===== config.mk =====
export PLATFORM = ihp-sg13g2
export DESIGN_NAME = apb_periph_node_flat
export DESIGN_NICKNAME = d
export VERILOG_FILES = /design/src/rtl/apb_periph_node_if.sv /design/src/rtl/apb_periph_node.sv /design/src/flat_wrapper.sv
export SDC_FILE = /design/constraint.sdc
export NUM_CORES = 1
export LEC_CHECK = 0
export BUFFER_PORTS_ARGS = -buffer_cell sg13g2_buf_2
export CORE_MARGIN = 20
export CORE_UTILIZATION = 25
export CTS_BUF_LIST = sg13g2_buf_2 sg13g2_buf_4 sg13g2_buf_8
export CTS_CLUSTER_DIAMETER = 80
export DETAILED_ROUTE_END_ITERATION = 10
export PLACE_DENSITY = 0.53
export SYNTH_ARGS = -nofsm -noshare
export SYNTH_HDL_FRONTEND = slang
export SYNTH_SLANG_ARGS = --single-unit

===== constraint.sdc =====
create_clock -name clk_i -period 2.7 [get_ports clk_i]
set_clock_uncertainty 0.1 [all_clocks]
set_input_delay 0 -clock clk_i [delete_from_list [all_inputs] [get_ports clk_i]]
set_output_delay 0 -clock clk_i [all_outputs]
set_load 0.005 [all_outputs]

===== src/rtl/apb_periph_node_if.sv =====
// Upstream APB bus bundle for the peripheral node.
// The master modport drives the request and the slave modport drives the response.
interface apb_periph_node_if #(
    parameter int ADDR_W = 32,
    parameter int DATA_W = 32
) ();
    logic [ADDR_W-1:0] paddr;
    logic [DATA_W-1:0] pwdata;
    logic              pwrite;
    logic              psel;
    logic              penable;
    logic [DATA_W-1:0] prdata;
    logic              pready;
    logic              pslverr;

    modport master (
        output paddr, pwdata, pwrite, psel, penable,
        input  prdata, pready, pslverr
    );

    modport slave (
        input  paddr, pwdata, pwrite, psel, penable,
        output prdata, pready, pslverr
    );
endinterface


===== src/rtl/apb_periph_node.sv =====
// APB 1-to-N peripheral node with a runtime address map and a per-slave enable mask.
// All outputs are registered: every output register is loaded from the next-state
// decision, so each output lines up with the FSM state that it belongs to.
// Unmapped addresses and slaves that stall past the wait limit produce an error
// response, and a saturating counter records each such error.
module apb_periph_node #(
    parameter int NB_SLAVE       = 9,
    parameter int APB_ADDR_WIDTH = 32,
    parameter int APB_DATA_WIDTH = 32,
    parameter int TIMEOUT_CYCLES = 255,
    parameter int ERR_CNT_WIDTH  = 8
) (
    input  logic                                         clk_i,
    input  logic                                         rst_ni,
    input  logic [NB_SLAVE-1:0][APB_ADDR_WIDTH-1:0]      start_addr_i,
    input  logic [NB_SLAVE-1:0][APB_ADDR_WIDTH-1:0]      end_addr_i,
    input  logic [NB_SLAVE-1:0]                          slave_en_i,
    apb_periph_node_if.slave                             up,
    output logic [APB_ADDR_WIDTH-1:0]                    m_paddr_o,
    output logic [APB_DATA_WIDTH-1:0]                    m_pwdata_o,
    output logic                                         m_pwrite_o,
    output logic [NB_SLAVE-1:0]                          m_psel_o,
    output logic                                         m_penable_o,
    input  logic [NB_SLAVE-1:0][APB_DATA_WIDTH-1:0]      m_prdata_i,
    input  logic [NB_SLAVE-1:0]                          m_pready_i,
    input  logic [NB_SLAVE-1:0]                          m_pslverr_i,
    output logic                                         err_o,
    output logic                                         timeout_o,
    output logic [APB_ADDR_WIDTH-1:0]                    err_addr_o,
    output logic [ERR_CNT_WIDTH-1:0]                     err_cnt_o,
    input  logic                                         err_clr_i
);

    localparam int IDX_W = (NB_SLAVE > 1) ? $clog2(NB_SLAVE) : 1;
    localparam int TO_W  = (TIMEOUT_CYCLES > 1) ? $clog2(TIMEOUT_CYCLES) : 1;
    localparam bit TO_EN = (TIMEOUT_CYCLES != 0);
    localparam logic [TO_W-1:0] TO_MAX = TO_W'((TIMEOUT_CYCLES > 0) ? (TIMEOUT_CYCLES - 1) : 0);

    typedef enum logic [1:0] {
        IDLE   = 2'd0,
        SETUP  = 2'd1,
        ACCESS = 2'd2,
        RESP   = 2'd3
    } state_t;

    state_t                       state_r, state_s;
    logic [IDX_W-1:0]             idx_r, idx_s;
    logic [TO_W-1:0]              wait_cnt_r, wait_cnt_s;
    logic [APB_ADDR_WIDTH-1:0]    paddr_r;
    logic [APB_DATA_WIDTH-1:0]    pwdata_r;
    logic                         pwrite_r;
    logic [NB_SLAVE-1:0]          m_psel_r;
    logic                         m_penable_r;
    logic [APB_DATA_WIDTH-1:0]    prdata_r;
    logic                         pready_r;
    logic                         pslverr_r;
    logic                         err_r;
    logic                         timeout_r;
    logic [APB_ADDR_WIDTH-1:0]    err_addr_r;
    logic [ERR_CNT_WIDTH-1:0]     err_cnt_r;

    logic                         hit_s;
    logic [IDX_W-1:0]             hit_idx_s;
    logic                         cap_s;
    logic                         dec_err_s;
    logic                         to_err_s;
    logic                         resp_err_s;
    logic [APB_DATA_WIDTH-1:0]    resp_data_s;
    logic [APB_ADDR_WIDTH-1:0]    err_addr_s;

    // One-hot select vector for a stored slave index.
    function automatic logic [NB_SLAVE-1:0] onehot(input logic [IDX_W-1:0] idx);
        logic [NB_SLAVE-1:0] v;
        v = {NB_SLAVE{1'b0}};
        v[idx] = 1'b1;
        return v;
    endfunction

    // The address decoder scans from the highest index down, so when ranges overlap the lowest enabled index wins.
    always_comb begin
        hit_s     = 1'b0;
        hit_idx_s = {IDX_W{1'b0}};
        for (int i = NB_SLAVE - 1; i >= 0; i--) begin
            if (slave_en_i[i] && (up.paddr >= start_addr_i[i]) && (up.paddr <= end_addr_i[i])) begin
                hit_s     = 1'b1;
                hit_idx_s = IDX_W'(i);
            end else begin
                hit_idx_s = hit_idx_s;
            end
        end
    end

    // FSM state register, with the stored slave index and the wait counter.
    always_ff @(posedge clk_i) begin
        if (!rst_ni) begin
            state_r    <= IDLE;
            idx_r      <= {IDX_W{1'b0}};
            wait_cnt_r <= {TO_W{1'b0}};
        end else begin
            state_r    <= state_s;
            idx_r      <= idx_s;
            wait_cnt_r <= wait_cnt_s;
        end
    end

    // Next-state logic, plus the response and error values to load when RESP is entered.
    always_comb begin
        state_s     = state_r;
        idx_s       = idx_r;
        wait_cnt_s  = wait_cnt_r;
        cap_s       = 1'b0;
        dec_err_s   = 1'b0;
        to_err_s    = 1'b0;
        resp_err_s  = 1'b0;
        resp_data_s = {APB_DATA_WIDTH{1'b0}};
        err_addr_s  = paddr_r;
        case (state_r)
            IDLE: begin
                if (up.psel && !up.penable) begin
                    cap_s = 1'b1;
                    if (hit_s) begin
                        state_s = SETUP;
                        idx_s   = hit_idx_s;
                    end else begin
                        state_s    = RESP;
                        dec_err_s  = 1'b1;
                        resp_err_s = 1'b1;
                        err_addr_s = up.paddr;
                    end
                end else begin
                    state_s = IDLE;
                end
            end
            SETUP: begin
                state_s    = ACCESS;
                wait_cnt_s = {TO_W{1'b0}};
            end
            ACCESS: begin
                // If pready and the wait limit occur in the same cycle, pready is checked first and wins.
                if (m_pready_i[idx_r]) begin
                    state_s     = RESP;
                    resp_data_s = m_prdata_i[idx_r];
                    resp_err_s  = m_pslverr_i[idx_r];
                end else if (TO_EN && (wait_cnt_r == TO_MAX)) begin
                    state_s    = RESP;
                    to_err_s   = 1'b1;
                    resp_err_s = 1'b1;
                end else begin
                    wait_cnt_s = wait_cnt_r + TO_W'(1'b1);
                end
            end
            RESP: begin
                state_s = IDLE;
            end
            default: begin
                state_s = IDLE;
            end
        endcase
    end

    // Registered upstream response, downstream request and captured sideband.
    always_ff @(posedge clk_i) begin
        if (!rst_ni) begin
            paddr_r     <= {APB_ADDR_WIDTH{1'b0}};
            pwdata_r    <= {APB_DATA_WIDTH{1'b0}};
            pwrite_r    <= 1'b0;
            m_psel_r    <= {NB_SLAVE{1'b0}};
            m_penable_r <= 1'b0;
            prdata_r    <= {APB_DATA_WIDTH{1'b0}};
            pready_r    <= 1'b0;
            pslverr_r   <= 1'b0;
        end else begin
            if (cap_s) begin
                paddr_r  <= up.paddr;
                pwdata_r <= up.pwdata;
                pwrite_r <= up.pwrite;
            end else begin
                paddr_r  <= paddr_r;
                pwdata_r <= pwdata_r;
                pwrite_r <= pwrite_r;
            end
            if ((state_s == SETUP) || (state_s == ACCESS)) begin
                m_psel_r <= onehot(idx_s);
            end else begin
                m_psel_r <= {NB_SLAVE{1'b0}};
            end
            m_penable_r <= (state_s == ACCESS);
            pready_r    <= (state_s == RESP);
            pslverr_r   <= resp_err_s;
            prdata_r    <= resp_data_s;
        end
    end

    // Error pulses and bookkeeping. A clear overrides an error that arrives in the same cycle.
    always_ff @(posedge clk_i) begin
        if (!rst_ni) begin
            err_r      <= 1'b0;
            timeout_r  <= 1'b0;
            err_addr_r <= {APB_ADDR_WIDTH{1'b0}};
            err_cnt_r  <= {ERR_CNT_WIDTH{1'b0}};
        end else begin
            err_r     <= dec_err_s | to_err_s;
            timeout_r <= to_err_s;
            if (err_clr_i) begin
                err_addr_r <= {APB_ADDR_WIDTH{1'b0}};
                err_cnt_r  <= {ERR_CNT_WIDTH{1'b0}};
            end else if (dec_err_s || to_err_s) begin
                err_addr_r <= err_addr_s;
                if (err_cnt_r != {ERR_CNT_WIDTH{1'b1}}) begin
                    err_cnt_r <= err_cnt_r + ERR_CNT_WIDTH'(1'b1);
                end else begin
                    err_cnt_r <= err_cnt_r;
                end
            end else begin
                err_addr_r <= err_addr_r;
                err_cnt_r  <= err_cnt_r;
            end
        end
    end

    assign up.prdata   = prdata_r;
    assign up.pready   = pready_r;
    assign up.pslverr  = pslverr_r;
    assign m_paddr_o   = paddr_r;
    assign m_pwdata_o  = pwdata_r;
    assign m_pwrite_o  = pwrite_r;
    assign m_psel_o    = m_psel_r;
    assign m_penable_o = m_penable_r;
    assign err_o       = err_r;
    assign timeout_o   = timeout_r;
    assign err_addr_o  = err_addr_r;
    assign err_cnt_o   = err_cnt_r;

endmodule


===== src/flat_wrapper.sv =====
// flat-port wrapper written by rule: the top's interface ports become plain ports
module apb_periph_node_flat 
#(
    parameter int NB_SLAVE       = 9,
    parameter int APB_ADDR_WIDTH = 32,
    parameter int APB_DATA_WIDTH = 32,
    parameter int TIMEOUT_CYCLES = 255,
    parameter int ERR_CNT_WIDTH  = 8
)
  (clk_i, rst_ni, start_addr_i, end_addr_i, slave_en_i, m_paddr_o, m_pwdata_o, m_pwrite_o, m_psel_o, m_penable_o, m_prdata_i, m_pready_i, m_pslverr_i, err_o, timeout_o, err_addr_o, err_cnt_o, err_clr_i, up_paddr, up_pwdata, up_pwrite, up_psel, up_penable, up_prdata, up_pready, up_pslverr);
  apb_periph_node_if #(.ADDR_W(32), .DATA_W(32)) up_i ();
  input  logic clk_i;
  input  logic rst_ni;
  input  logic [NB_SLAVE-1:0][APB_ADDR_WIDTH-1:0] start_addr_i;
  input  logic [NB_SLAVE-1:0][APB_ADDR_WIDTH-1:0] end_addr_i;
  input  logic [NB_SLAVE-1:0] slave_en_i;
  output logic [APB_ADDR_WIDTH-1:0] m_paddr_o;
  output logic [APB_DATA_WIDTH-1:0] m_pwdata_o;
  output logic m_pwrite_o;
  output logic [NB_SLAVE-1:0] m_psel_o;
  output logic m_penable_o;
  input  logic [NB_SLAVE-1:0][APB_DATA_WIDTH-1:0] m_prdata_i;
  input  logic [NB_SLAVE-1:0] m_pready_i;
  input  logic [NB_SLAVE-1:0] m_pslverr_i;
  output logic err_o;
  output logic timeout_o;
  output logic [APB_ADDR_WIDTH-1:0] err_addr_o;
  output logic [ERR_CNT_WIDTH-1:0] err_cnt_o;
  input  logic err_clr_i;
  input wire logic [$bits(up_i.paddr)-1:0] up_paddr;
  input wire logic [$bits(up_i.pwdata)-1:0] up_pwdata;
  input wire logic [$bits(up_i.pwrite)-1:0] up_pwrite;
  input wire logic [$bits(up_i.psel)-1:0] up_psel;
  input wire logic [$bits(up_i.penable)-1:0] up_penable;
  output wire logic [$bits(up_i.prdata)-1:0] up_prdata;
  output wire logic [$bits(up_i.pready)-1:0] up_pready;
  output wire logic [$bits(up_i.pslverr)-1:0] up_pslverr;
  assign up_i.paddr = up_paddr;
  assign up_i.pwdata = up_pwdata;
  assign up_i.pwrite = up_pwrite;
  assign up_i.psel = up_psel;
  assign up_i.penable = up_penable;
  assign up_prdata = up_i.prdata;
  assign up_pready = up_i.pready;
  assign up_pslverr = up_i.pslverr;
  apb_periph_node #(.NB_SLAVE(NB_SLAVE), .APB_ADDR_WIDTH(APB_ADDR_WIDTH), .APB_DATA_WIDTH(APB_DATA_WIDTH), .TIMEOUT_CYCLES(TIMEOUT_CYCLES), .ERR_CNT_WIDTH(ERR_CNT_WIDTH)) u_core (.clk_i(clk_i), .rst_ni(rst_ni), .start_addr_i(start_addr_i), .end_addr_i(end_addr_i), .slave_en_i(slave_en_i), .up(up_i), .m_paddr_o(m_paddr_o), .m_pwdata_o(m_pwdata_o), .m_pwrite_o(m_pwrite_o), .m_psel_o(m_psel_o), .m_penable_o(m_penable_o), .m_prdata_i(m_prdata_i), .m_pready_i(m_pready_i), .m_pslverr_i(m_pslverr_i), .err_o(err_o), .timeout_o(timeout_o), .err_addr_o(err_addr_o), .err_cnt_o(err_cnt_o), .err_clr_i(err_clr_i));
endmodule

==> results of run 1 <==
[area by class of cell]
| cell class | count | area, um2 |
|---|---|---|
| timing repair buffer | 1637 | 15200 |
| clock buffer | 49 | 1160 |
| sequential | 165 | 8080 |
| multi-input combinational | 2645 | 28600 |
| clock inverter | 5 | 27.2 |
| tie | 165 | 1200 |
| fill | 10900 | 104000 |
| antenna | 2 | 10.9 |
| inverter | 148 | 838 |
[registers in the layout, indices dropped and copies added, names as in the netlist, 2 cells and up]
signal,count
u_core.m_pwdata_o,32
u_core.m_psel_o,9
u_core.wait_cnt_r,8
u_core.up.prdata,32
u_core.err_cnt_o,8
u_core.state_r,2
u_core.idx_r,4
u_core.m_paddr_o,32
u_core.err_addr_o,32
[final timing paths]
| kind | startpoint | endpoint | slack, ns | cells past startpoint |
|---|---|---|---|---|
| max | up_paddr[30] | u_core.m_psel_o[4] | 0.17 | 19 |
| min | up_penable | u_core.m_paddr_o[15] | 0.02 | 5 |
| max reg2reg | u_core.idx_r[2] | u_core.up.prdata[9] | 0.55 | 8 |
| min reg2reg | u_core.m_pwdata_o[15] | u_core.m_pwdata_o[15] | 0.19 | 2 |
[synth_stat cells (all sizes together)]
library cell	count
or4	10
buf	253
mux4	68
nor4	87
nand4	101
nand2	272
nor3	98
nor2	206
dfrbpq	165
and3	19
nand3	68
a221oi	117
mux2	69
and4	22
o21ai	228
xor2	115
inv	148
tiehi	1
nand2b	374
or3	7
a22oi	88
a21o	34
xnor2	87
and2	32
or2	25
a21oi	201
nor2b	296
nand3b	21
[logic make-up after synthesis]
family                 count (synthesis)  synth area share
XOR/XNOR                             202            0.0729
buffers and inverters                401            0.0904
AND/OR/NAND/NOR                     1638             0.367
AO/OA/AOI/OAI                        668             0.173
multiplexers                         137            0.0955
other                                  1          0.000180
flip-flops                           165             0.201
[worst max-delay path, delay by kind of cell]
kind / cells / cell delay (ns)
AO/OA/AOI/OAI: 4 / 0.56
buffers and inverters: 7 / 0.82
AND/OR/NAND/NOR: 8 / 1.21
[where the power goes]
| part | switching (mW) | internal [mW] |
|---|---|---|
| clock network | 0.773 | 1.33 |
| registers | 0.0450 | 3.44 |
| logic | 1.51 | 1.41 |
[stage by stage]
stage	std cells	power (mW)	setup TNS, ns
detailed placement	4687	6.32	-12.02
global placement	4687	6.31	-11.63
CTS	4811	8.51	0
floorplan	3376	5.06	0
global route	4816	8.91	0
finish	4816	8.52	0
[cells in the final DEF, fill, tap and decap left out, drive strengths merged, types with 69 or more instances in the layout]
| master | Yosys | layout |
|---|---|---|
| inv | 148 | 153 |
| o21ai | 228 | 228 |
| buf | 253 | 1616 |
| nand4 | 101 | 101 |
| a22oi | 88 | 88 |
| nand2b | 374 | 374 |
| nor2b | 296 | 296 |
| nor3 | 98 | 98 |
| a221oi | 117 | 117 |
| nor2 | 206 | 206 |
| dlygate4sd3 | 0 | 70 |
| nor4 | 87 | 87 |
| a21oi | 201 | 201 |
| xnor2 | 87 | 87 |
| nand2 | 272 | 272 |
| tiehi | 1 | 165 |
| xor2 | 115 | 115 |
| dfrbpq | 165 | 165 |
| mux2 | 69 | 69 |
[per-layer routing]
metal | part of all wire | up-vias | wire length, um
Metal5 | 0.0019 | - | 369
Metal1 | - | 14500 | -
Metal4 | 0.045 | 45 | 8890
Metal2 | 0.49 | 14200 | 98200
Metal3 | 0.46 | 1137 | 91300
[repair_timing]
item                                    4_1_cts  5_1_grt
setup buffers                                 0        3
endpoints found under the setup margin        0       49
hold buffers                                 70        0
resized for setup                             0       10
hold endpoints to repair                     80        0
==> metrics.txt, run 1 <==
top-area cell type share of the netlist area=0.201; Residual DRC=0; latest clock arrival within the worst-skew pair=about 0.32 ns; outcome=complete, but fails checks; Synth Instances=3,212; die area=a little under 200,000 um2; core area=159,000 um2; number of DRC markers in iteration 0=between 2,000 and 2,500; ANT nets after route=0; kind of critical path=in -> reg; Die W=around 440 um; Metal3 Use GR=0.211; Detailed Route WL=around 200,000 um; WHS=~0.023 ns; antenna violations before repair=14; number of port buffers=1,111; Final Cell Area=~55,000 um2; setup ws final=around 0.17 ns; Metal4 Use GR=0.00382; Leakage=approximately 6700 nW; worst path arrival time=between 2 and 3 ns; first-pass GRT wire length=roughly 270,000 um; register area share after synthesis=0.201; Setup crit start kind=input port; crit end category=flop; H-Tree Depth=5; Pwr per Cell Area=about 150 nW/um2; # setup viols final=0; P&R area growth vs syn=36.8%; Cell Area, Synth=40,200 um2; worst hold path type=in -> reg; minimum clock period=between 2 and 3 ns; GRT Max-Usage Layer=Metal2; Yosys reg bits=around 170; clock buffer depth=3; GPL Wtd Cong=between 0.6 and 0.7; pre-CTS setup slack=-0.306 ns; worst slew pin tran=just over 0.8 ns; CTS Sinks=~170; Yosys top cell by area=dfrbpq_1; Max-slew headroom=0.673; Final HPWL DP=178,000 um; Synthesis Warnings=1; FP Rows=105; max cap viols=0; DR WL/cell=between 40 and 50 um; vias in the first global route=29,500; CTS tree=done; CP Cell Sequence=buf_2 -> buf_8 -> buf_1 -> nor2b_1 -> nor4_2 -> nand4_1 -> nor3_1 -> buf_2 -> and4_1 -> a221oi_1 -> nor3_1 -> a221oi_1 -> buf_8 -> and2_2 -> buf_1 -> a21o_1 -> a221oi_1 -> buf_1 -> and2_1; syn avg cell area=12.5 um2; via count=29,900; Pre-antenna DRT Iters=5; maximum vdd drop=approximately 3800 uV; Ports=about 1,100; global route overflow=0; Final Hold Fails=0; initial core utilization=0.253; slowest cell delay on critical path=approximately 0.25 ns; Vias/cell=6.21; Num CTS Buffers=just under 50; Clk Tree Root Cell=buf_8; largest net degree at the start of global routing=17; Die Ht=between 400 and 500 um; top area cells in the synthesized netlist=dfrbpq_1, nand2b_1, nor2b_1, mux4_1, o21ai_1; Metal2 Use GR=0.299; DP Area=52,600 um2; critical path peak fanout=8; period utilization=0.936; failing checks=max-fanout violations; Yosys cell types=39; Achievable Freq=roughly 400 MHz; Worst EP required=between 2 and 3 ns; max-fanout violation count=1; share of cells above drive strength 1=0.273; Slew Limit Fails=0; unrepaired setup endpoints after global routing=false; slowest stage cell, crit path=nor3_1; utilization after layout=0.346; Reg clk slew, reported paths=about 0.030 ns; fin nets=just under 6,000; tap cells=0; gr usage total=0.126
Power figures use the tool's default switching activity.
==> inputs of run 2 (changes only) <==
- PLACE_DENSITY: 0.53 -> default
==> run 2 against run 1 <==
Net effect: the flow still finishes with violations (max-fanout violations); cell count down 0.23%; count of clock-buffer cells in the layout unchanged; worst setup slack worse by 0.060 ns; register-to-register slack worse by 0.12 ns; fmax down 2.3%; routed wire length up 0.87%; critical endpoint is now u_core.err_addr_o[23].
==> metrics.txt, run 2 (synthesis gave the netlist of run 1 again) <==
utilization after layout=0.345 (was 0.346); P&R area growth vs syn=36.3% (was 36.8%); die area=195,000 um2 (unchanged); failing checks=max-fanout violations (unchanged); outcome=complete, but fails checks (unchanged); gr usage total=0.127 (was 0.126); filler instances=10,800 (was 10,900); Clk Tree Root Cell=buf_8 (unchanged); pre-CTS setup slack=-0.560 ns (was -0.306 ns); Ports=1,112 (unchanged); Worst EP required=2.78 ns (was 2.80 ns); multi-input logic area=28,600 um2 (about the same); Pwr per Cell Area=155 nW/um2 (about the same); Max-slew headroom=0.794 (was 0.673); period utilization=0.958 (was 0.936); FP Rows=105 (unchanged); buffers and inverters on the worst path=10 (was 7); Tot Pwr=8.51 mW (was 8.52 mW); Final Hold Fails=0 (unchanged); antenna violations before repair=21 (was 14); slowest stage cell, crit path=nand4_1 (was nor3_1); register area=8080 um2 (unchanged); minimum clock period=2.59 ns (was 2.53 ns); critical path peak fanout=8 (unchanged); number of port buffers=1,111 (unchanged); delay-heaviest family, CP=buffers and inverters (was simple AND/OR/NAND/NOR gates); crit end category=flop (unchanged); most frequent cells in the layout=buf_2, nand2b_1, buf_1 (unchanged); maximum vdd drop=6930 uV (was 3810 uV); Cells after DPL=4,669 (was 4,687); worst hold path type=in -> reg (unchanged); max-fanout violation count=1 (unchanged); slowest cell delay on critical path=0.36 ns (was 0.25 ns); TNS Setup=0 ns (unchanged); CTS Sinks=165 (unchanged); Num CTS Buffers=49 (unchanged); worst slew pin tran=0.516 ns (was 0.820 ns); Leakage=6770 nW (was 6740 nW); Residual DRC=0 (unchanged); Metal4 routed WL=15,400 um (was 8890 um); Die W=441 um (unchanged); first-pass GRT wire length=267,000 um (was 266,000 um); routed wl Metal3=85,300 um (was 91,300 um); clock buffer depth=3 (unchanged); # setup viols final=0 (unchanged); Vias/cell=6.40 (was 6.21); CTS tree=done (unchanged); Pre-antenna DRT Iters=5 (unchanged); CP Cell Sequence=buf_2 -> buf_8 -> or2_1 -> a221oi_1 -> nand4_1 -> buf_2 -> nor4_2 -> a21o_2 -> inv_2 -> a221oi_1 -> buf_2 -> a221oi_1 -> buf_8 -> nand3_1 -> buf_4 -> buf_2 -> buf_4 -> buf_2 -> nor2_1 -> nor3_1 (was buf_2 -> buf_8 -> buf_1 -> nor2b_1 -> nor4_2 -> nand4_1 -> nor3_1 -> buf_2 -> and4_1 -> a221oi_1 -> nor3_1 -> a221oi_1 -> buf_8 -> and2_2 -> buf_1 -> a21o_1 -> a221oi_1 -> buf_1 -> and2_1); Metal2 Routed Length=97,900 um (was 98,200 um); share of cells above drive strength 1=0.272 (was 0.273); setup ws final=0.114 ns (was 0.174 ns); GPL Wtd Cong=0.744 (was 0.673); ANT nets after route=0 (unchanged); largest net degree at the start of global routing=17 (unchanged); via count=30,800 (was 29,900); latest clock arrival within the worst-skew pair=0.32 ns (about the same); Die Ht=441 um (unchanged); initial core utilization=0.253 (unchanged); Final HPWL DP=178,000 um (about the same); Non-Filler Instances=4,805 (was 4,816); max cap viols=0 (unchanged); number of DRC markers in iteration 0=2,544 (was 2,078); fin nets=5,758 (was 5,772); Slew Limit Fails=0 (unchanged); CP dominant cell by count=buf_2; tap cells=0 (unchanged); kind of critical path=in -> reg (unchanged); global route overflow=0 (unchanged); worst path arrival time=2.66 ns (was 2.62 ns); Setup crit start kind=input port (unchanged); Detailed Route WL=200,000 um (was 199,000 um); Achievable Freq=387 MHz (was 396 MHz); DR top layer=Metal5 (unchanged); vias in the first global route=29,100 (was 29,500); core area=159,000 um2 (unchanged); DR WL/cell=41.7 um (was 41.3 um); most common cell after layout, fill and taps aside=buf_2 (unchanged); Reg clk slew, reported paths=0.03 ns (about the same); H-Tree Depth=5 (unchanged)
-- run 2: path summary, 6_finish.rpt --
check	from	end	slack, ns	cells after the start
hold reg to reg	u_core.wait_cnt_r[6]	u_core.wait_cnt_r[6]	0.20	2
hold / removal	up_paddr[3]	u_core.m_paddr_o[3]	0.04	4
setup reg to reg	u_core.idx_r[0]	u_core.up.prdata[28]	0.43	9
setup / recovery	up_paddr[30]	u_core.err_addr_o[23]	0.11	20
-- run 2: tightest hold or removal path: stages --
cell and delay (ns):
buf_2 0.12, buf_1 0.19, nand2_1 0.07, a21oi_1 0.06
-- run 2: layout make-up --
class,count,area share
diodes,5,0.000496
clock buffers,49,0.0211
clock inverters,5,0.000496
inverters,148,0.0153
multi-input cells,2645,0.521
flip-flops and latches,165,0.147
tie cells,165,0.0218
repair buffers,1623,0.272
-- run 2: report_power, final --
part           total, mW  internal [mW]  switching [mW]
Combinational       2.92           1.39            1.53
Sequential          3.48           3.44          0.0423
Clock               2.11           1.33           0.775
Total               8.51           6.16            2.34
-- run 2: repair_timing --
action	4_1_cts	5_1_grt
gates resized for setup	2	17
setup endpoints to repair	44	46
pin swaps	2	12
hold buffers	70	0
setup buffers	2	6
hold endpoints to repair	77	0
-- run 2: routing by layer --
metal	up-vias	GRT usage
Metal3	1631	0.195
Metal2	14600	0.305
Metal5	-	0.00325
Metal1	14500	-
Metal4	84	0.0145
-- run 2: metrics by stage --
stage	hold WS [ns]	instance area [um2]
final	0.0399	54900
after global routing	0.0164	54900
after CTS	0.0123	54700
after detailed placement	0.0744	52300
after global placement	0.0720	52300
after floorplan	0.00576	41400
==> inputs of run 3 (changes only) <==
- ABC_AREA: default -> 1
- CTS_CLUSTER_DIAMETER: 80 -> default
==> run 3 against run 2 <==
Net effect: the flow still finishes with violations (max-fanout violations); flip-flop and latch count stayed put; combinational power barely moved; die area is 0.56% higher; largest power group unchanged.
==> metrics.txt, run 3 <==
Cell Area, Synth=40,500 um2 (was 40,200 um2); tap cells=0 (unchanged); antenna violations before repair=10 (was 21); slowest cell delay on critical path=0.40 ns (was 0.36 ns); failing checks=max-fanout violations (unchanged); latest clock arrival within the worst-skew pair=0.33 ns (was 0.32 ns); Worst Hold Depth=5 (was 4); Final Hold Fails=0 (unchanged); CTS Sinks=165 (unchanged); first-pass GRT wire length=276,000 um (was 267,000 um); via count=33,700 (was 30,800); initial core utilization=0.254 (was 0.253); DR WL/cell=37.4 um (was 41.7 um); CP Cell Sequence=inv_2 -> buf_1 -> buf_2 -> buf_1 -> buf_1 -> buf_1 -> a21oi_1 -> o21ai_1 -> dlygate4sd3_1 -> nand3_1 -> dlygate4sd3_1 -> nand3_1 -> a21oi_1 (was buf_2 -> buf_8 -> or2_1 -> a221oi_1 -> nand4_1 -> buf_2 -> nor4_2 -> a21o_2 -> inv_2 -> a221oi_1 -> buf_2 -> a221oi_1 -> buf_8 -> nand3_1 -> buf_4 -> buf_2 -> buf_4 -> buf_2 -> nor2_1 -> nor3_1); global route overflow=0 (unchanged); die area=196,000 um2 (was 195,000 um2); Yosys reg bits=165 (unchanged); fin nets=6,470 (was 5,758); worst hold path type=in -> reg (unchanged); Synthesis Warnings=1 (unchanged); ANT nets after route=0 (unchanged); DP Area=51,000 um2 (was 52,300 um2); Yosys cell types=40 (was 39); GRT Max-Usage Layer=Metal2 (unchanged); share of cells above drive strength 1=0.249 (was 0.272); outcome=complete, but fails checks (unchanged); Reg clk slew, reported paths=0.03 ns (about the same); Vias/cell=6.11 (was 6.40); CTS tree=done (unchanged); most frequent cells in the layout=buf_2, inv_1, nand2_1 (was buf_2, nand2b_1, buf_1); Top FF cell, synth=dfrbpq_1 (unchanged); setup ws final=0.142 ns (was 0.114 ns); Slew Limit Fails=0 (unchanged); critical path peak fanout=8 (unchanged); worst path arrival time=2.67 ns (was 2.66 ns); register area share after synthesis=0.200 (was 0.201); syn avg cell area=10.6 um2 (was 12.5 um2); gr usage total=0.130 (was 0.127); top-area cell type share of the netlist area=0.200 (was 0.201); minimum clock period=2.56 ns (was 2.59 ns); Final HPWL DP=179,000 um (was 178,000 um); clock buffer depth=3 (unchanged); period utilization=0.947 (was 0.958); number of port buffers=1,111 (unchanged); Metal3 Use GR=0.200 (was 0.195); count leader, synth=inv_1 (was nand2b_1); # setup viols final=0 (unchanged); filler instances=11,000 (was 10,800); Post-synth top cells=inv_1, nand2_1, nor2_1 (was nand2b_1, nor2b_1, nand2_1); Setup crit start kind=flop (was input port); worst slew pin tran=0.563 ns (was 0.516 ns); Detailed Route WL=206,000 um (was 200,000 um); buffers and inverters on the worst path=8 (was 10); Achievable Freq=391 MHz (was 387 MHz); most common cell after layout, fill and taps aside=buf_2 (unchanged); Metal4 Use GR=0.0138 (was 0.0145); Pre-antenna DRT Iters=7 (was 5); Yosys top cell by area=dfrbpq_1 (unchanged); GPL Wtd Cong=0.672 (was 0.744); Num CTS Buffers=49 (unchanged); Residual DRC=0 (unchanged); max cap viols=0 (unchanged); Max-slew headroom=0.775 (was 0.794); Pwr per Cell Area=155 nW/um2 (about the same); maximum vdd drop=4580 uV (was 6930 uV); core area=160,000 um2 (was 159,000 um2); max-fanout violation count=1 (unchanged); Metal2 Use GR=0.319 (was 0.305); Tot Pwr=8.66 mW (was 8.51 mW); Die W=442 um (was 441 um); largest net degree at the start of global routing=17 (unchanged); r2r worst-path depth=13 (was 9); delay-heaviest family, CP=buffers and inverters (unchanged); CP dominant cell by count=buf_1 (was buf_2); Leakage=6750 nW (was 6770 nW); Final Cell Area=55,700 um2 (was 54,900 um2); vias in the first global route=31,400 (was 29,100); top area cells in the synthesized netlist=dfrbpq_1, nand2_1, inv_1, o21ai_1, a21oi_1 (was dfrbpq_1, nand2b_1, nor2b_1, mux4_1, o21ai_1); Ports=1,112 (unchanged); pre-CTS setup slack=-0.0601 ns (was -0.560 ns); Worst EP required=2.81 ns (was 2.78 ns); crit end category=flop (unchanged); H-Tree Depth=5 (unchanged); slowest stage cell, crit path=dlygate4sd3_1 (was nand4_1); Synth Instances=3,832 (was 3,212); Die Ht=442 um (was 441 um); P&R area growth vs syn=37.7% (was 36.3%); Clk Tree Root Cell=buf_8 (unchanged); number of DRC markers in iteration 0=3,193 (was 2,544); kind of critical path=reg -> reg (was in -> reg); FP Rows=105 (unchanged); Critical Path Stages=13 (was 20)
-- run 3: cell types whose count changed after synthesis, sizes merged, moves of 82 or more --
cell    change
a21oi     +150
a221oi     -86
a22oi     +138
inv       +514
nand2     +333
nand2b    -153
nand3     +177
nor2      +169
nor2b     -211
o21ai     +119
xnor2      -82
xor2      -102
-- run 3: worst reg2reg max path: cells and delay by family, from the launching register on --
kind            cells  stage delay [ns]
compound gates      3             0.21
buf+inv             8             1.78
flops               1             0.22
simple gates        2             0.12
-- run 3: per-stage QoR --
| step | hold WS [ns] | TNS (ns) | std cells | util |
|---|---|---|---|---|
| 2_1_floorplan | 0.00699 | 0 | 3996 | - |
| 3_3_place_gp | 0.0795 | -0.467 | 5241 | 0.320 |
| 3_5_place_dp | 0.0809 | -0.750 | 5241 | 0.320 |
| 4_1_cts | 0.00606 | 0 | 5493 | 0.347 |
| 5_1_grt | 0.00482 | -0.0845 | 5513 | 0.349 |
| 6_report | 0.000202 | 0 | 5513 | 0.349 |
-- run 3: power by group --
part / total [mW] / internal, mW / switching (mW)
registers: 3.56 / 3.50 / 0.0576
clock network: 2.17 / 1.34 / 0.826
logic: 2.94 / 1.27 / 1.66
total: 8.66 / 6.11 / 2.55
-- run 3: logic make-up (layout without fill, tap and decap cells) --
kind of cell,count (synthesis),after routing,share of synthesized area
buffers and inverters,904,2420,0.186
and+or+nand+nor,1786,1786,0.378
muxes,1,1,0.000448
AOI/OAI and AO/OA,957,957,0.230
xor gates and xnor gates,18,18,0.00645
other,1,166,0.000179
DFF,165,165,0.200
-- run 3: what timing repair did --
item | in CTS | in global routing
setup endpoints to repair | 0 | 65
resized for setup | 0 | 30
setup buffers | 0 | 19
hold endpoints to repair | 87 | 1
hold buffers | 198 | 2
-- run 3: cell type report --
class	instances	area [um2]	area share
multi-input cells	2762	24900	0.447
repair buffers	1704	16500	0.296
flip-flops and latches	165	8080	0.145
inverters	662	3840	0.0690
tie cells	165	1200	0.0215
clock buffers	49	1160	0.0207
clock inverters	5	27.2	0.000488
diodes	1	5.44	0.0000977
-- run 3: per-layer routing --
layer / wire, um / share of wire
Metal5: 336 / 0.0016
Metal2: 99500 / 0.48
Metal3: 87400 / 0.42
Metal4: 18900 / 0.092
-- run 3: path summary, 6_finish.rpt --
kind	startpoint	end	slack (ns)
worst max register to register	u_core.idx_r[0]	u_core.up.prdata[15]	0.14
worst min-delay path	m_pslverr_i[8]	u_core.up.pslverr	0.0002
worst min register to register	u_core.m_pwdata_o[13]	u_core.m_pwdata_o[13]	0.18
worst max-delay path	u_core.idx_r[0]	u_core.up.prdata[15]	0.14
